<file path="src/rtl/victim_cache_pkg.sv">
// Shared types for the victim cache: per-line entry record and probe FSM states.
package victim_cache_pkg;

    localparam int VC_ENTRIES = 4;
    localparam int VC_TAG_W   = 26;
    localparam int VC_DATA_W  = 128;

    typedef struct packed {
        logic                 valid;
        logic                 dirty;
        logic [VC_TAG_W-1:0]  tag;
        logic [VC_DATA_W-1:0] data;
    } entry_t;

    typedef enum logic [1:0] {
        IDLE   = 2'd0,
        LOOKUP = 2'd1,
        RESP   = 2'd2
    } vc_state_e;

endpackage

</file>
<file path="src/rtl/victim_cache_if.sv">
// L1-side probe/evict channels and memory-side writeback channel of the victim cache.
interface victim_cache_if #(
    parameter int TAG_W  = 26,
    parameter int DATA_W = 128
);
    logic              req_valid;
    logic              req_ready;
    logic [TAG_W-1:0]  req_tag;
    logic              resp_valid;
    logic              resp_hit;
    logic [DATA_W-1:0] resp_data;
    logic              evict_valid;
    logic              evict_ready;
    logic [TAG_W-1:0]  evict_tag;
    logic [DATA_W-1:0] evict_data;
    logic              evict_dirty;
    logic              wb_valid;
    logic              wb_ready;
    logic [TAG_W-1:0]  wb_tag;
    logic [DATA_W-1:0] wb_data;

    modport slave (
        input  req_valid, req_tag, evict_valid, evict_tag, evict_data, evict_dirty, wb_ready,
        output req_ready, resp_valid, resp_hit, resp_data, evict_ready, wb_valid, wb_tag, wb_data
    );

    modport master (
        output req_valid, req_tag, evict_valid, evict_tag, evict_data, evict_dirty, wb_ready,
        input  req_ready, resp_valid, resp_hit, resp_data, evict_ready, wb_valid, wb_tag, wb_data
    );
endinterface

</file>
<file path="src/rtl/victim_cache_match.sv">
// Parallel tag compare across all entries; tags are unique so the hit vector is one-hot.
module vc_match #(
    parameter int ENTRIES = 4,
    parameter int TAG_W   = 26,
    localparam int IDX_W  = $clog2(ENTRIES)
) (
    input  logic [ENTRIES-1:0]            valid_i,
    input  logic [ENTRIES-1:0][TAG_W-1:0] tags_i,
    input  logic [TAG_W-1:0]              tag_i,
    output logic [ENTRIES-1:0]            hit_vec_o,
    output logic                          hit_o,
    output logic [IDX_W-1:0]              hit_idx_o
);
    for (genvar g = 0; g < ENTRIES; g++) begin : g_cmp
        assign hit_vec_o[g] = valid_i[g] && (tags_i[g] == tag_i);
    end

    assign hit_o = |hit_vec_o;

    // OR-encode is enough because at most one bit is set.
    always_comb begin
        hit_idx_o = '0;
        for (int i = 0; i < ENTRIES; i++)
            if (hit_vec_o[i]) hit_idx_o = hit_idx_o | IDX_W'(i);
    end
endmodule

</file>
<file path="src/rtl/victim_cache.sv">
// Fully-associative victim cache: 2-cycle probe FSM, single-cycle eviction insert,
// round-robin replacement with dirty writeback.
module victim_cache
    import victim_cache_pkg::*;
#(
    parameter int ENTRIES = VC_ENTRIES,
    parameter int TAG_W   = VC_TAG_W,   // must match the entry_t field widths
    parameter int DATA_W  = VC_DATA_W
) (
    input  logic          clk,
    input  logic          reset,
    victim_cache_if.slave bus
);
    localparam int IDX_W = $clog2(ENTRIES);

    vc_state_e                 state_q, state_d;
    entry_t [ENTRIES-1:0]      ent_q, ent_d;
    logic [IDX_W-1:0]          rr_q, rr_d;
    logic [TAG_W-1:0]          ptag_q, ptag_d;
    logic                      resp_valid_q, resp_valid_d;
    logic                      resp_hit_q, resp_hit_d;
    logic [DATA_W-1:0]         resp_data_q, resp_data_d;
    logic                      wb_valid_q, wb_valid_d;
    logic [TAG_W-1:0]          wb_tag_q, wb_tag_d;
    logic [DATA_W-1:0]         wb_data_q, wb_data_d;

    logic [ENTRIES-1:0]            vld;
    logic [ENTRIES-1:0][TAG_W-1:0] tags;
    logic [ENTRIES-1:0]            p_vec, e_vec;
    logic                          p_hit, e_hit, free_any;
    logic [IDX_W-1:0]              p_idx, e_idx, free_idx;
    logic                          req_fire, ev_fire;
    entry_t                        new_ent;

    always_comb begin
        for (int i = 0; i < ENTRIES; i++) begin
            vld[i]  = ent_q[i].valid;
            tags[i] = ent_q[i].tag;
        end
    end

    vc_match #(.ENTRIES(ENTRIES), .TAG_W(TAG_W)) u_probe_match (
        .valid_i(vld), .tags_i(tags), .tag_i(ptag_q),
        .hit_vec_o(p_vec), .hit_o(p_hit), .hit_idx_o(p_idx)
    );

    vc_match #(.ENTRIES(ENTRIES), .TAG_W(TAG_W)) u_evict_match (
        .valid_i(vld), .tags_i(tags), .tag_i(bus.evict_tag),
        .hit_vec_o(e_vec), .hit_o(e_hit), .hit_idx_o(e_idx)
    );

    // Lowest-index free slot wins.
    always_comb begin
        free_any = 1'b0;
        free_idx = '0;
        for (int i = ENTRIES - 1; i >= 0; i--) begin
            if (!vld[i]) begin
                free_any = 1'b1;
                free_idx = IDX_W'(i);
            end
        end
    end

    assign bus.req_ready   = (state_q == IDLE);
    assign bus.evict_ready = (state_q != LOOKUP) && !wb_valid_q;
    assign req_fire        = bus.req_valid && bus.req_ready;
    assign ev_fire         = bus.evict_valid && bus.evict_ready;

    assign new_ent = '{valid: 1'b1, dirty: bus.evict_dirty, tag: bus.evict_tag, data: bus.evict_data};

    always_comb begin
        state_d      = state_q;
        ent_d        = ent_q;
        rr_d         = rr_q;
        ptag_d       = ptag_q;
        resp_valid_d = 1'b0;
        resp_hit_d   = resp_hit_q;
        resp_data_d  = resp_data_q;
        wb_valid_d   = wb_valid_q;
        wb_tag_d     = wb_tag_q;
        wb_data_d    = wb_data_q;

        if (wb_valid_q && bus.wb_ready) wb_valid_d = 1'b0;

        case (state_q)
            IDLE: begin
                if (req_fire) begin
                    ptag_d  = bus.req_tag;
                    state_d = LOOKUP;
                end
            end
            LOOKUP: begin
                resp_valid_d = 1'b1;
                resp_hit_d   = p_hit;
                resp_data_d  = p_hit ? ent_q[p_idx].data : '0;
                // A hit line migrates back to L1, which now owns its dirtiness.
                if (p_hit) ent_d[p_idx].valid = 1'b0;
                state_d = RESP;
            end
            RESP:    state_d = IDLE;
            default: state_d = IDLE;
        endcase

        // Evictions are blocked in LOOKUP, so they never collide with the hit invalidate.
        if (ev_fire) begin
            if (e_hit) begin
                ent_d[e_idx].data  = bus.evict_data;
                ent_d[e_idx].dirty = ent_q[e_idx].dirty | bus.evict_dirty;
            end else if (free_any) begin
                ent_d[free_idx] = new_ent;
            end else begin
                if (ent_q[rr_q].dirty) begin
                    wb_valid_d = 1'b1;
                    wb_tag_d   = ent_q[rr_q].tag;
                    wb_data_d  = ent_q[rr_q].data;
                end
                ent_d[rr_q] = new_ent;
                rr_d        = rr_q + 1'b1;
            end
        end
    end

    always_ff @(posedge clk) begin
        if (reset) begin
            state_q      <= IDLE;
            ent_q        <= '0;
            rr_q         <= '0;
            ptag_q       <= '0;
            resp_valid_q <= 1'b0;
            resp_hit_q   <= 1'b0;
            resp_data_q  <= '0;
            wb_valid_q   <= 1'b0;
            wb_tag_q     <= '0;
            wb_data_q    <= '0;
        end else begin
            state_q      <= state_d;
            ent_q        <= ent_d;
            rr_q         <= rr_d;
            ptag_q       <= ptag_d;
            resp_valid_q <= resp_valid_d;
            resp_hit_q   <= resp_hit_d;
            resp_data_q  <= resp_data_d;
            wb_valid_q   <= wb_valid_d;
            wb_tag_q     <= wb_tag_d;
            wb_data_q    <= wb_data_d;
        end
    end

    assign bus.resp_valid = resp_valid_q;
    assign bus.resp_hit   = resp_hit_q;
    assign bus.resp_data  = resp_data_q;
    assign bus.wb_valid   = wb_valid_q;
    assign bus.wb_tag     = wb_tag_q;
    assign bus.wb_data    = wb_data_q;
endmodule

</file>
<file path="src/flat_wrapper.sv">
// flat-port wrapper written by rule: the top's interface ports become plain ports
module victim_cache_flat import victim_cache_pkg::*;
#(
    parameter int ENTRIES = VC_ENTRIES,
    parameter int TAG_W   = VC_TAG_W,                                         
    parameter int DATA_W  = VC_DATA_W
)
  (clk, reset, bus_req_valid, bus_req_tag, bus_evict_valid, bus_evict_tag, bus_evict_data, bus_evict_dirty, bus_wb_ready, bus_req_ready, bus_resp_valid, bus_resp_hit, bus_resp_data, bus_evict_ready, bus_wb_valid, bus_wb_tag, bus_wb_data);
  victim_cache_if #(.TAG_W(TAG_W), .DATA_W(DATA_W)) bus_i ();
  input  logic clk;
  input  logic reset;
  input wire logic [$bits(bus_i.req_valid)-1:0] bus_req_valid;
  input wire logic [$bits(bus_i.req_tag)-1:0] bus_req_tag;
  input wire logic [$bits(bus_i.evict_valid)-1:0] bus_evict_valid;
  input wire logic [$bits(bus_i.evict_tag)-1:0] bus_evict_tag;
  input wire logic [$bits(bus_i.evict_data)-1:0] bus_evict_data;
  input wire logic [$bits(bus_i.evict_dirty)-1:0] bus_evict_dirty;
  input wire logic [$bits(bus_i.wb_ready)-1:0] bus_wb_ready;
  output wire logic [$bits(bus_i.req_ready)-1:0] bus_req_ready;
  output wire logic [$bits(bus_i.resp_valid)-1:0] bus_resp_valid;
  output wire logic [$bits(bus_i.resp_hit)-1:0] bus_resp_hit;
  output wire logic [$bits(bus_i.resp_data)-1:0] bus_resp_data;
  output wire logic [$bits(bus_i.evict_ready)-1:0] bus_evict_ready;
  output wire logic [$bits(bus_i.wb_valid)-1:0] bus_wb_valid;
  output wire logic [$bits(bus_i.wb_tag)-1:0] bus_wb_tag;
  output wire logic [$bits(bus_i.wb_data)-1:0] bus_wb_data;
  assign bus_i.req_valid = bus_req_valid;
  assign bus_i.req_tag = bus_req_tag;
  assign bus_i.evict_valid = bus_evict_valid;
  assign bus_i.evict_tag = bus_evict_tag;
  assign bus_i.evict_data = bus_evict_data;
  assign bus_i.evict_dirty = bus_evict_dirty;
  assign bus_i.wb_ready = bus_wb_ready;
  assign bus_req_ready = bus_i.req_ready;
  assign bus_resp_valid = bus_i.resp_valid;
  assign bus_resp_hit = bus_i.resp_hit;
  assign bus_resp_data = bus_i.resp_data;
  assign bus_evict_ready = bus_i.evict_ready;
  assign bus_wb_valid = bus_i.wb_valid;
  assign bus_wb_tag = bus_i.wb_tag;
  assign bus_wb_data = bus_i.wb_data;
  victim_cache #(.ENTRIES(ENTRIES), .TAG_W(TAG_W), .DATA_W(DATA_W)) u_core (.clk(clk), .reset(reset), .bus(bus_i));
endmodule
</file>
<file path="config.mk">
export PLATFORM = ihp-sg13g2
export DESIGN_NAME = victim_cache_flat
export DESIGN_NICKNAME = d
export VERILOG_FILES = /design/src/rtl/victim_cache_pkg.sv /design/src/rtl/victim_cache_if.sv /design/src/rtl/victim_cache_match.sv /design/src/rtl/victim_cache.sv /design/src/flat_wrapper.sv
export SDC_FILE = /design/constraint.sdc
export NUM_CORES = 2
export LEC_CHECK = 0
export BUFFER_PORTS_ARGS = -buffer_cell sg13g2_buf_4
export CORE_ASPECT_RATIO = 0.9
export CORE_MARGIN = 35
export CORE_UTILIZATION = 42
export CTS_CLUSTER_SIZE = 4
export DETAILED_ROUTE_END_ITERATION = 10
export HOLD_SLACK_MARGIN = 0.02
export SLEW_MARGIN = 10
export SYNTH_ARGS = -nofsm -noshare
export SYNTH_HDL_FRONTEND = slang
export SYNTH_SLANG_ARGS = --single-unit
</file>
<file path="constraint.sdc">
create_clock -name clk -period 2.2 [get_ports clk]
set_input_delay 0.55 -clock clk [delete_from_list [all_inputs] [get_ports clk]]
set_output_delay 0.55 -clock clk [all_outputs]
set_load 0.03 [all_outputs]
</file>
* Word level (Yosys, flattened, before mapping)
Index checks and enable logic that the tools add are counted.
Word-level totals: input bits 186, register bits 939, output and inout bits 287, word-level logic and storage cells 120
Cells by class: muxes and demuxes 49, bitwise gates (word level) 3, $lt $le $gt $ge 8, reductions and logical operators 23, add/sub/neg operators 1, eq/ne operators 11
Operator list (number):
- 624-bit bitwise mux | 5
- 624-bit 2-to-1 mux | 5
- 156-bit demux with 2-bit select | 5
- 156-bit binary-select mux with 2-bit select | 3
- 156-bit 2-to-1 mux | 3
- 155-bit 2-to-1 mux | 3
- 128-bit 2-to-1 mux | 3
- 26-bit equality test | 8
- 2-bit 2-to-1 mux | 9
- 1-bit logical AND | 16
- 2-bit by 3-bit less-than comparator with 1-bit output (second input constant) | 4
- 1-bit 2-to-1 mux | 12
- 2-bit by 1-bit >= comparator with 1-bit output (second input constant) | 4
- 4-bit OR reduction | 2
- 2-bit case mux with 2 select lines | 1
- 4-bit AND reduction | 1
- 3-bit AND reduction | 1
- 2-bit by 1-bit adder with 2-bit output (second input constant) | 1
- 2-bit by 1-bit equality test with 1-bit output (second input constant) | 1
- 2-bit logical NOT | 1
- 2-bit by 1-bit != test with 1-bit output (second input constant) | 1
- 2-bit != test (second input constant) | 1
- 1-bit inverter | 2
- 2-bit AND reduction | 1
- 2 further kinds | 2

* Logic depth before layout (Yosys ltp)
word-level depth 16, gate-level depth with buffers 13, depth with buffers taken out 7

* Modules after synthesis
A second synthesis with hierarchy kept.
Second synthesis, totals: cells, all modules 5009, area, all modules 99007.5 um^2
Modules (own cells, without submodules):
- victim_cache | cells an instance 4715, times used 1, area each 95124.7 um^2
- vc_match | cells an instance 147, times used 2, area each 1941.4 um^2

* Least setup slack after synthesis
OpenSTA, ideal clock, no wires.
kind input-to-reg, from in bus_evict_tag[25], to reg u_core.ent_q[516] (netlist bit), setup slack 0.161 ns, stages on the path 13, library setup time 0.122 ns, path buffers 6, data required time 2.078 ns, arrival 1.917 ns, cell sequence buf_8 xnor2_1 nand4_1 nor4_2 a21oi_2 buf_4 and4_2 buf_8 a21oi_2 buf_8 buf_16 buf_16 mux2_1
On the way: word-level cells in the longest chain between the ends 13, elaborated cells on any way between the ends 22, those cells by class order compare (2); eq/ne (4); mux (10); reduce/logical (6)
Ends and longest elaborated chain:
- start: declaration | RTL line flat_wrapper.sv:15 | input wire logic [$bits(bus_i.evict_tag)-1:0] bus_evict_tag;
- 26-bit equality test | RTL line victim_cache_match.sv:15 | assign hit_vec_o[g] = valid_i[g] && (tags_i[g] == tag_i);
- 1-bit logical AND | RTL line victim_cache_match.sv:15
- 1-bit 2-to-1 mux | RTL line victim_cache_match.sv:24 | if (hit_vec_o[i]) hit_idx_o = hit_idx_o | IDX_W'(i);
- 2-bit 2-to-1 mux (2 in a row) | RTL line victim_cache_match.sv:24
- 2-bit by 3-bit less-than comparator with 1-bit output (implied by the code) / 2-bit by 1-bit >= comparator with 1-bit output (equally long branches) | RTL line victim_cache.sv:107 | ent_d[e_idx].data = bus.evict_data;
- 1-bit logical AND (implied by the code) | RTL line victim_cache.sv:107
- 128-bit 2-to-1 mux (implied by the code) | RTL line victim_cache.sv:107
- 156-bit demux with 2-bit select | RTL line victim_cache.sv:107
- 624-bit bitwise mux | RTL line victim_cache.sv:107
- 624-bit bitwise mux | RTL line victim_cache.sv:108 | ent_d[e_idx].dirty = ent_q[e_idx].dirty | bus.evict_dirty;
- 624-bit 2-to-1 mux * | RTL line victim_cache.sv:106 | if (e_hit) begin
- 624-bit 2-to-1 mux * | RTL line victim_cache.sv:105 | if (ev_fire) begin
- end signal: assignment | RTL line victim_cache.sv:137 | ent_q <= ent_d;
- end: declaration | RTL line victim_cache.sv:17 | entry_t [ENTRIES-1:0] ent_q, ent_d;
Mark *: on every way between the ends. The rest lies on a longest branch, timed or not. A chain may end at the register's enable or synchronous reset.

* Worst setup path after layout
from reg u_core.ptag_q[0], to reg u_core.resp_data_q[41] (netlist: u_core.bus.resp_data[41])
On the way: word-level cells in the longest chain between the ends 8, elaborated cells on any way between the ends 15, those cells by class eq/ne (4); mux (6); reduce/logical (5)
Ends and longest elaborated chain:
- start: declaration | RTL line victim_cache.sv:19 | logic [TAG_W-1:0] ptag_q, ptag_d;
- start signal: assignment | RTL line victim_cache.sv:139 | ptag_q <= ptag_d;
- 26-bit equality test | RTL line victim_cache_match.sv:15
- 1-bit logical AND | RTL line victim_cache_match.sv:15
- 1-bit 2-to-1 mux | RTL line victim_cache_match.sv:24
- 2-bit 2-to-1 mux (2 in a row) | RTL line victim_cache_match.sv:24
- 156-bit binary-select mux with 2-bit select | RTL line victim_cache.sv:95 | resp_data_d = p_hit ? ent_q[p_idx].data : '0;
- 128-bit 2-to-1 mux (implied by the code) | RTL line victim_cache.sv:95
- 128-bit 2-to-1 mux * | RTL line victim_cache.sv:95
- end signal: assignment | RTL line victim_cache.sv:142 | resp_data_q <= resp_data_d;
- end: declaration | RTL line victim_cache.sv:22 | logic [DATA_W-1:0] resp_data_q, resp_data_d;
Mark *: on every way between the ends. The rest lies on a longest branch, timed or not. The select of a mux whose other input is x is not followed.

==> flow_summary.json <==
{
  "tap_cells": 0,
  "wl_metal2_mm": 131,
  "antenna_found_initial": 0,
  "clock-sinks": 939,
  "final_cells": 7845,
  "final_util": 0.583,
  "drv_fanout": 1,
  "cp.required_ps": 2550,
  "htree_levels": 6,
  "worstMarginPinSlew_ps": 488,
  "yosys.area.top_type": "dfrbpq_1",
  "root_buffer": "buf_16",
  "core_area_um2": 231000,
  "gp_congestion": 0.556,
  "avgRoutedWirePerCell_um": 34.2,
  "ys_dominant_reg_cell": "dfrbpq_1",
  "drc": 0,
  "cap_viol_max_count": 0,
  "dr_wl_metal4_mm": 9.04,
  "finalHoldViolations": 0,
  "synth_top_area_share": 0.470,
  "hold_class": "flip-flop to flip-flop",
  "drtAntennaViolNets": 0,
  "grt_pass1_vias": 48000,
  "drive_gt1_frac": 0.190,
  "power_per_cell_area_nw_per_um2": 423,
  "wl_metal3_mm": 128,
  "synth_seq_cells": 939,
  "cts_tree": "done",
  "fin_crit_sh": 1.03,
  "status": "finished, violations left",
  "relSlewSlack": 0.805,
  "grt_max_degree": 17,
  "first_pass_iters": 7,
  "die_x_um": 579,
  "netlist_area_um2": 97900,
  "hp-start": "u_core.bus.resp_data[21]$_SDFFE_PP0P_",
  "cp.arrival_ps": 2610,
  "cp-startpoint": "u_core.ptag_q[0]$_SDFFE_PP0P_",
  "setup-violations-final": 31,
  "reg2reg_from": "u_core.ptag_q[0]$_SDFFE_PP0P_",
  "rows": 120,
  "skew_ps": 69.3,
  "violations": "fanout limit, setup timing",
  "syn_inst": 5515,
  "grt.total_usage": 0.109,
  "startpoint_type": "flip-flop",
  "fin_ws_ps": -64.4,
  "dpl.cell_count": 7394,
  "cp-end-kind": "flip-flop",
  "period_minus_slack_ps": 2260,
  "finalWirelength_mm": 268,
  "finalMaxSlewViolations": 0,
  "clock.fmax_mhz": 442,
  "io_buffers": 472,
  "ys_seq_area_frac": 0.470,
  "grt_setup_unrepaired": "true",
  "crit_fanout": 8,
  "synth.area.top_cells": "dfrbpq_1 (47%), mux2_1 (6.2%), mux4_1 (6.0%)",
  "p_leak_nw": 7160,
  "avgSynthCellArea_um2": 17.8,
  "setup_tns_ps": -735,
  "pre_cts_ws_ps": -689,
  "overflow": 0,
  "cts.clk_slew.worst_paths_ps": 20,
  "ys_types": 35,
  "start_util": 0.424,
  "grt_pass1_wl_mm": 386,
  "vias": 46700,
  "cts-buffers-inserted": 316,
  "dieArea_um2": 306000,
  "first_iter_violations": 2711,
  "criticalPathCategory": "flip-flop to flip-flop",
  "num_antenna_cells": 0,
  "via_per_inst": 5.95,
  "ios": 473,
  "die_h_um": 528,
  "hpwl_mm": 210,
  "finalPower_mw": 56.9,
  "areaGrowthSynthToFinish_pct": 37.5,
  "nNetsFinal": 8011,
  "clk_latency_ps": 480,
  "yosys_warnings": 1,
  "cts_max_path_buffers": 4,
  "vdd_drop_max_v": 0.0238,
  "n_fill_cell": 11600
}
-- per-layer routing --
metal	track usage	share of wire
Metal2	0.247	0.49
Metal3	0.191	0.48
Metal4	0.00232	0.034
Metal5	0.000965	0.0032
-- cell families (layout without fill, tap and decap cells) --
logic type / after synthesis / in the layout / synth area share
xor+xnor: 217 / 217 / 0.0322
buf+inv: 1020 / 2412 / 0.105
other cells: 1 / 939 / 0.0000741
flops: 939 / 939 / 0.470
simple gates: 2098 / 2098 / 0.196
compound gates: 751 / 751 / 0.0749
mux: 489 / 489 / 0.122
-- critical path, cell delays in order, from the launching register on --
cell      delay (ps)
dfrbpq_2         250
xnor2_1          120
buf_2            110
nand4_1          210
nor4_2           280
a22oi_1          140
buf_4            110
buf_8             80
buf_2            130
buf_8            120
buf_1            130
and3_1           120
nor4_1           170
buf_2            140
o21ai_1           80
-- path summary, 6_finish.rpt --
kind                                                         endpoint  slack (ps)  depth (start not counted)
worst max-delay path            u_core.bus.resp_data[41]$_SDFFE_PP0P_         -60                         14
worst min-delay path            u_core.bus.resp_data[21]$_SDFFE_PP0P_         280                          2
worst max register to register  u_core.bus.resp_data[41]$_SDFFE_PP0P_         -60                         14
worst min register to register  u_core.bus.resp_data[21]$_SDFFE_PP0P_         280                          2
-- power by group --
part / switching (mW) / total [mW] / internal (mW)
clock network: 7.92 / 30.1 / 22.2
registers: 0.218 / 23.8 / 23.6
logic: 1.57 / 2.93 / 1.36
-- registers in the layout, summed over array words and instances, names as in the netlist --
signal                 cells
u_core.ent_q             624
u_core.ptag_q             26
u_core.rr_q                2
u_core.bus.wb_tag         26
u_core.bus.resp_hit        1
u_core.state_q             2
u_core.bus.wb_data       128
u_core.bus.wb_valid        1
u_core.bus.resp_data     128
u_core.bus.resp_valid      1
-- final cells by class --
cell class / count / area, um2 / share of cell area
multi-input cells: 3555 / 42400 / 0.315
tie cells: 939 / 6810 / 0.0506
flip-flops and latches: 939 / 46000 / 0.342
inverters: 390 / 2120 / 0.0158
repair buffers: 1684 / 22000 / 0.163
clock buffers: 337 / 15300 / 0.114
clock inverters: 1 / 5.44 / 0.0000404
-- placed cells by master (no fill, tap or decap), drive strengths merged, types with 211 or more instances in the layout --
cell       n
nand2    814
mux2     334
nor4     288
tiehi    939
and3     260
a21oi    473
inv      391
buf     1953
dfrbpq   939
nor2     269
nor2b    211
-- synth_stat cells (138+ instances only) --
cell type    n
nor4_1     249
a21oi_1    470
nor2_1     269
inv_1      390
dfrbpq_1   939
mux2_1     334
mux4_1     155
buf_1      199
buf_2      179
nand2_1    813
nor2b_1    211
o21ai_1    138
and3_1     260
xnor2_1    173
-- per-stage QoR --
stage / hold WS [ps] / cell area [um2]
2_1_floorplan: 275 / 105000
3_3_place_gp: 275 / 116000
3_5_place_dp: 278 / 116000
4_1_cts: 144 / 132000
5_1_grt: 19.1 / 135000
6_report: 280 / 135000
-- timing repair --
item | CTS | global route
setup buffers | 18 | 33
pin swaps | 25 | 111
hold buffers | 0 | 68
gates resized for setup | 46 | 154
hold endpoints to repair | 0 | 143
endpoints found under the setup margin | 201 | 315
No activity file was read; power rests on OpenSTA's default activity.
